### src/rtl/reflet_rmw_sequencer_if.sv
// rtl/reflet_rmw_sequencer_if.sv - request/response and RAM bus bundle for the RMW sequencer
`timescale 1ns/1ps
interface reflet_rmw_sequencer_if #(
    parameter int wordsize = 16,
    parameter int addrsize = 16
);
    logic                req_valid;
    logic                req_ready;
    logic                req_write;
    logic [1:0]          req_size;
    logic [addrsize-1:0] req_addr;
    logic [wordsize-1:0] req_wdata;
    logic                resp_valid;
    logic [wordsize-1:0] resp_rdata;
    logic                busy;
    logic [addrsize-1:0] ram_addr;
    logic                ram_write_en;
    logic [wordsize-1:0] ram_data_out;
    logic [wordsize-1:0] ram_data_in;

    // Core/RAM side: issues requests and returns RAM read data
    modport master (
        output req_valid, req_write, req_size, req_addr, req_wdata, ram_data_in,
        input  req_ready, resp_valid, resp_rdata, busy, ram_addr, ram_write_en, ram_data_out
    );

    // Sequencer side
    modport slave (
        input  req_valid, req_write, req_size, req_addr, req_wdata, ram_data_in,
        output req_ready, resp_valid, resp_rdata, busy, ram_addr, ram_write_en, ram_data_out
    );
endinterface

### src/rtl/reflet_rmw_sequencer.sv
// rtl/reflet_rmw_sequencer.sv - load/store sequencer with read-modify-write for reduced-width stores
`timescale 1ns/1ps
module reflet_rmw_sequencer #(
    parameter int wordsize     = 16,
    parameter int addrsize     = 16,
    parameter int read_latency = 1
) (
    input  logic                   clk,
    input  logic                   reset,
    reflet_rmw_sequencer_if.slave  bus
);

    typedef enum logic [1:0] {
        IDLE  = 2'd0,
        READ  = 2'd1,
        WRITE = 2'd2,
        RESP  = 2'd3
    } state_t;

    localparam logic [3:0] last_count = 4'(read_latency);

    // A size narrower than the word needs a merge; anything else is a full-word access
    function automatic logic is_reduced(input logic [1:0] size);
        logic r;
        case (size)
            2'b01:   r = (wordsize > 32);
            2'b10:   r = (wordsize > 16);
            2'b11:   r = (wordsize > 8);
            default: r = 1'b0;
        endcase
        return r;
    endfunction

    // Ones in the low n bits of the word; only meaningful when the size is reduced
    function automatic logic [wordsize-1:0] low_mask(input logic [1:0] size);
        logic [7:0] n;
        case (size)
            2'b01:   n = 8'd32;
            2'b10:   n = 8'd16;
            2'b11:   n = 8'd8;
            default: n = 8'd0;
        endcase
        return ~({wordsize{1'b1}} << n);
    endfunction

    state_t              state;
    state_t              state_next;
    logic                write_q;
    logic [1:0]          size_q;
    logic [addrsize-1:0] addr_q;
    logic [wordsize-1:0] wdata_q;
    logic [wordsize-1:0] captured_q;
    logic [3:0]          count_q;

    logic                accept;
    logic                count_done;
    logic                reduced_q;
    logic [wordsize-1:0] mask_q;
    logic [wordsize-1:0] merged;

    assign accept     = bus.req_valid && (state == IDLE);
    assign count_done = (count_q == last_count);
    assign reduced_q  = is_reduced(size_q);
    assign mask_q     = low_mask(size_q);
    assign merged     = (captured_q & ~mask_q) | (wdata_q & mask_q);

    // State register; reset drops any operation in flight
    always_ff @(posedge clk) begin
        if (reset) begin
            state <= IDLE;
        end else begin
            state <= state_next;
        end
    end

    // Next state and bus outputs
    always_comb begin
        state_next       = state;
        bus.req_ready    = 1'b0;
        bus.busy         = 1'b1;
        bus.resp_valid   = 1'b0;
        bus.resp_rdata   = '0;
        bus.ram_addr     = '0;
        bus.ram_write_en = 1'b0;
        bus.ram_data_out = '0;
        case (state)
            IDLE: begin
                bus.req_ready = 1'b1;
                bus.busy      = 1'b0;
                if (accept) begin
                    if (bus.req_write && !is_reduced(bus.req_size)) begin
                        state_next = WRITE;
                    end else begin
                        state_next = READ;
                    end
                end
            end
            READ: begin
                bus.ram_addr = addr_q;
                if (count_done) begin
                    state_next = write_q ? WRITE : RESP;
                end
            end
            WRITE: begin
                bus.ram_addr     = addr_q;
                bus.ram_write_en = 1'b1;
                bus.ram_data_out = reduced_q ? merged : wdata_q;
                state_next       = RESP;
            end
            RESP: begin
                bus.resp_valid = 1'b1;
                if (!write_q) begin
                    bus.resp_rdata = reduced_q ? (captured_q & mask_q) : captured_q;
                end
                state_next = IDLE;
            end
            default: state_next = IDLE;
        endcase
    end

    // Request latch, read-wait counter and captured RAM word
    always_ff @(posedge clk) begin
        if (reset) begin
            write_q    <= 1'b0;
            size_q     <= 2'b00;
            addr_q     <= '0;
            wdata_q    <= '0;
            captured_q <= '0;
            count_q    <= 4'd0;
        end else begin
            if (accept) begin
                write_q <= bus.req_write;
                size_q  <= bus.req_size;
                addr_q  <= bus.req_addr;
                wdata_q <= bus.req_wdata;
            end
            if (state == READ && count_done) begin
                captured_q <= bus.ram_data_in;
            end
            count_q <= (state == READ && !count_done) ? count_q + 4'd1 : 4'd0;
        end
    end

endmodule
### src/flat_wrapper.sv
// flat-port wrapper written by rule: the top's interface ports become plain ports
module reflet_rmw_sequencer_flat 
#(
    parameter int wordsize     = 16,
    parameter int addrsize     = 16,
    parameter int read_latency = 1
)
  (clk, reset, bus_req_valid, bus_req_write, bus_req_size, bus_req_addr, bus_req_wdata, bus_ram_data_in, bus_req_ready, bus_resp_valid, bus_resp_rdata, bus_busy, bus_ram_addr, bus_ram_write_en, bus_ram_data_out);
  reflet_rmw_sequencer_if #(.wordsize(wordsize), .addrsize(addrsize)) bus_i ();
  input  logic clk;
  input  logic reset;
  input wire logic [$bits(bus_i.req_valid)-1:0] bus_req_valid;
  input wire logic [$bits(bus_i.req_write)-1:0] bus_req_write;
  input wire logic [$bits(bus_i.req_size)-1:0] bus_req_size;
  input wire logic [$bits(bus_i.req_addr)-1:0] bus_req_addr;
  input wire logic [$bits(bus_i.req_wdata)-1:0] bus_req_wdata;
  input wire logic [$bits(bus_i.ram_data_in)-1:0] bus_ram_data_in;
  output wire logic [$bits(bus_i.req_ready)-1:0] bus_req_ready;
  output wire logic [$bits(bus_i.resp_valid)-1:0] bus_resp_valid;
  output wire logic [$bits(bus_i.resp_rdata)-1:0] bus_resp_rdata;
  output wire logic [$bits(bus_i.busy)-1:0] bus_busy;
  output wire logic [$bits(bus_i.ram_addr)-1:0] bus_ram_addr;
  output wire logic [$bits(bus_i.ram_write_en)-1:0] bus_ram_write_en;
  output wire logic [$bits(bus_i.ram_data_out)-1:0] bus_ram_data_out;
  assign bus_i.req_valid = bus_req_valid;
  assign bus_i.req_write = bus_req_write;
  assign bus_i.req_size = bus_req_size;
  assign bus_i.req_addr = bus_req_addr;
  assign bus_i.req_wdata = bus_req_wdata;
  assign bus_i.ram_data_in = bus_ram_data_in;
  assign bus_req_ready = bus_i.req_ready;
  assign bus_resp_valid = bus_i.resp_valid;
  assign bus_resp_rdata = bus_i.resp_rdata;
  assign bus_busy = bus_i.busy;
  assign bus_ram_addr = bus_i.ram_addr;
  assign bus_ram_write_en = bus_i.ram_write_en;
  assign bus_ram_data_out = bus_i.ram_data_out;
  reflet_rmw_sequencer #(.wordsize(wordsize), .addrsize(addrsize), .read_latency(read_latency)) u_core (.clk(clk), .reset(reset), .bus(bus_i));
endmodule
### config.mk
export PLATFORM = ihp-sg13g2
export DESIGN_NAME = reflet_rmw_sequencer_flat
export DESIGN_NICKNAME = d
export VERILOG_FILES = /design/src/rtl/reflet_rmw_sequencer_if.sv /design/src/rtl/reflet_rmw_sequencer.sv /design/src/flat_wrapper.sv
export SDC_FILE = /design/constraint.sdc
export NUM_CORES = 1
export LEC_CHECK = 0
export ABC_AREA = 0
export BUFFER_PORTS_ARGS = -buffer_cell sg13g2_buf_2
export CAP_MARGIN = 40
export CORE_MARGIN = 20
export CORE_UTILIZATION = 51
export DETAILED_ROUTE_END_ITERATION = 8
export PLACE_DENSITY_LB_ADDON = 0.1
export SLEW_MARGIN = 15
export SYNTH_ARGS = -nofsm -noshare
export SYNTH_HDL_FRONTEND = slang
export SYNTH_SLANG_ARGS = --single-unit
### constraint.sdc
create_clock -name clk -period 1.7 [get_ports clk]
set_input_delay 0.17 -clock clk [delete_from_list [all_inputs] [get_ports clk]]
set_output_delay 0.17 -clock clk [all_outputs]
set_load 0.1 [all_outputs]
==> impl_metrics.yaml <==
detailed_routing:
  routed_via_density: 5.347
  drtAntennaViolNets: 0
  top_layer_used: "Metal4"
  wl_per_cell_um: 23.26
  vias: 2909
  drt-metal2-wl_mm: 7.104
  routed-wl-metal4_um: 233
  drc: 0
  first_pass_iters: 4
  metal3WireLength_mm: 5.313
  drt_first_iter_violations: 111
  wirelength_mm: 12.65
run:
  maxCapViolCount: 0
cts:
  ctsResizeCount: 0
  clkSinkCount: 57
  numCtsBuffers: 17
  clk_path_buf_depth: 2
  clock_latency_ps: 330
  htreeDepth: 4
  clk_pin_slew_ps: 30
  cts_tree: "done"
  cts-root-buf: "buf_4"
placement:
  dp_hpwl_mm: 9.996
  gp_congestion: 0.5073
  placed_area_um2: 6927
  numPortBuffers: 105
  post-place-ws_ps: 470.4
finish:
  area_growth_pct: 36.56
  nFillCells: 473
  regArea_um2: 2792
  diodes: 0
  drive_above_1_share: 0.2353
  fin_util: 0.7351
  multi_input_area_um2: 2411
  finalNetCount: 593
  final_cell_area_um2: 7455
timing:
  worst_slack_ps: 143.4
  timing.slew.headroom: 0.8670
  hold_viol_final: 0
  skew_ps: 3.271
  maxClockFrequency_mhz: 642.4
  layout_worst_path_cycle_share: 0.9156
  worst_pin_slew_ps: 333.4
  drv_fanout: 1
  setup-violations-final: 0
  slew_viol_final: 0
  fin_setup_tns_ps: 0
  rsz0062_at_grt: "false"
  period_needed_ps: 1557
power_and_ir_drop:
  seq_power_share: 0.553
  pwr-share-comb: 0.123
  power.total_uw: 3489
  worst_ir_drop_vdd_v: 0.005639
  swShare: 0.2066
  power_density_nw_per_um2: 468.0
  leakagePower_uw: 0.2146
  p_sw_uw: 721.0
  clkPwrFrac: 0.324
  intPower_uw: 2768
global_route:
  antenna_found_initial: 0
  grt-ovfl-total: 0
  grt_usage: 0.08577
  grt_pass1_wl_mm: 19.32
  grt_pass1_vias: 3034
  grt_max_degree: 17
worst_setup_path:
  crit_chain: "nand2_1 -> nor2_1 -> and2_1 -> buf_2"
  crit_arrival_ps: 1390
  critPathSlowestCell: "nor2_1"
  worst_setup_path_start_kind: "flop"
  cp_max_fo: 8
  rr_startpoint: "u_core.state[0]"
  reg2reg_slack_ps: 490
  timing.rr.end: "u_core.addr_q[14]"
  worstPathRequired_ps: 1530
  critPathMaxStageDelay_ps: 280
  reg2reg_depth: 6
  end_kind: "output port"
  worstSetupPathType: "reg -> out"
outcome:
  violations: "max-fanout violations"
  status: "complete, but fails checks"
hold_path:
  holdPathEnd: "u_core.addr_q[9]"
  hold_class: "in -> reg"
  whs_path_depth: 3
  min_from: "bus_req_addr[9]"
yosys:
  ys.warnings.count: 1
  netlist_instances: 340
  synth_area_um2: 5460
  seq_area_frac_synth: 0.5115
  syn_area_per_cell_um2: 16.06
  synthDistinctLibCells: 25
  ys_ff_latch: 57
die:
  die_area_um2: 20580
  num_rows: 26
  core_area_um2: 10140
  io_pins: 106
  initial_core_util: 0.5383
  die-height_um: 143.5
  nWellTaps: 0
  die_x_um: 143.5
[how the worst max path moves through the flow]
stage	start	end	slack, ps	cells after the start
6_report	u_core.state[0]	bus_resp_rdata[3]	140	4
5_1_grt	u_core.state[0]	bus_ram_addr[13]	4	5
4_1_cts	u_core.state[0]	bus_resp_rdata[3]	110	4
3_5_place_dp	u_core.state[0]	bus_resp_rdata[1]	470	4
3_3_place_gp	u_core.state[0]	bus_ram_addr[13]	500	5
2_1_floorplan	u_core.state[0]	bus_ram_data_out[0]	310	4
[cells in the final DEF (no fill, tap or decap)]
cell type | Yosys | layout
tiehi | 1 | 57
dlygate4sd3_1 | 0 | 6
buf_8 | 1 | 16
a221oi_1 | 1 | 1
dfrbpq_1 | 57 | 57
buf_4 | 0 | 1
nand2_1 | 21 | 21
nor2b_1 | 32 | 32
nor3_1 | 1 | 1
nor4_1 | 1 | 1
nor2_1 | 6 | 6
nor3_2 | 2 | 2
nand2b_2 | 1 | 1
xnor2_1 | 1 | 1
mux2_1 | 16 | 16
inv_2 | 1 | 1
nand3_1 | 36 | 36
and2_1 | 43 | 43
buf_2 | 5 | 106
a21oi_1 | 43 | 43
buf_1 | 20 | 37
buf_16 | 0 | 1
o21ai_1 | 37 | 37
inv_1 | 5 | 12
or2_1 | 3 | 3
xor2_1 | 2 | 2
nand2b_1 | 3 | 3
a21o_1 | 1 | 1
[stage by stage]
stage          hold slack [ps]  std cells
3_3_place_gp             292.6        514
6_report                 17.71        544
5_1_grt                 0.5161        544
3_5_place_dp             299.0        514
4_1_cts                  2.356        540
2_1_floorplan            279.3        396
[area by class of cell]
type / count / area share
Sequential cell: 57 / 0.3745
Multi-Input combinational cell: 250 / 0.3234
Timing Repair Buffer: 150 / 0.1842
Tie cell: 57 / 0.05549
Clock buffer: 17 / 0.05257
Clock inverter: 7 / 0.005111
Inverter: 6 / 0.004624
[worst max-delay path: cells and delay by family (launching register included)]
kind / cells / cell delay (ps)
and+or+nand+nor: 3 / 590
buffers and inverters: 1 / 220
DFF: 1 / 230
[state kept, by name (all words and copies together) (netlist names)]
signal             count
u_core.state           2
u_core.size_q          2
u_core.write_q         1
u_core.addr_q         16
u_core.wdata_q        16
u_core.count_q         4
u_core.captured_q     16
[kinds of logic after synthesis]
family,count (synthesis),synth area share
XOR/XNOR,3,0.007976
AND/OR/NAND/NOR,149,0.2426
buffers and inverters,32,0.04553
other,1,0.001329
AO/OA/AOI/OAI,82,0.1379
flip-flops,57,0.5115
multiplexers,16,0.05317
[synth_stat cells]
master    instances  area (um2)
a221oi_1          1       14.52
inv_2             1       7.258
o21ai_1          37       335.7
nor2b_1          32       290.3
inv_1             5       27.22
a21oi_1          43       390.1
dfrbpq_1         57        2792
and2_1           43       390.1
buf_8             1       23.59
buf_1            20       145.2
or2_1             3       27.22
nand2b_1          3       27.22
nor3_1            1       9.072
nor4_1            1       10.89
tiehi             1       7.258
nand2b_2          1       14.52
xor2_1            2       29.03
nor2_1            6       43.55
mux2_1           16       290.3
nand2_1          21       152.4
xnor2_1           1       14.52
nand3_1          36       326.6
a21o_1            1       12.70
buf_2             5       45.36
nor3_2            2       32.66
[power by group through the flow]
stage,Sequential (uW),Clock [uW],Combinational [uW]
final,1930,1130,429
after global routing,1930,1200,466
after global placement,1940,0,410
after floorplan,1940,0,284
after detailed placement,1950,0,415
after CTS,1930,1150,420
[layer usage]
| layer | vias to the layer above | track usage |
|---|---|---|
| Metal1 | 1534 | - |
| Metal2 | 1320 | 0.2290 |
| Metal3 | 55 | 0.1264 |
| Metal4 | 0 | 0 |
| Metal5 | - | 0 |
[what timing repair did]
action,CTS,global route
setup buffers,0,0
hold endpoints to repair,2,4
hold buffers,2,4
Note: power is estimated with default switching activity, not from simulation.
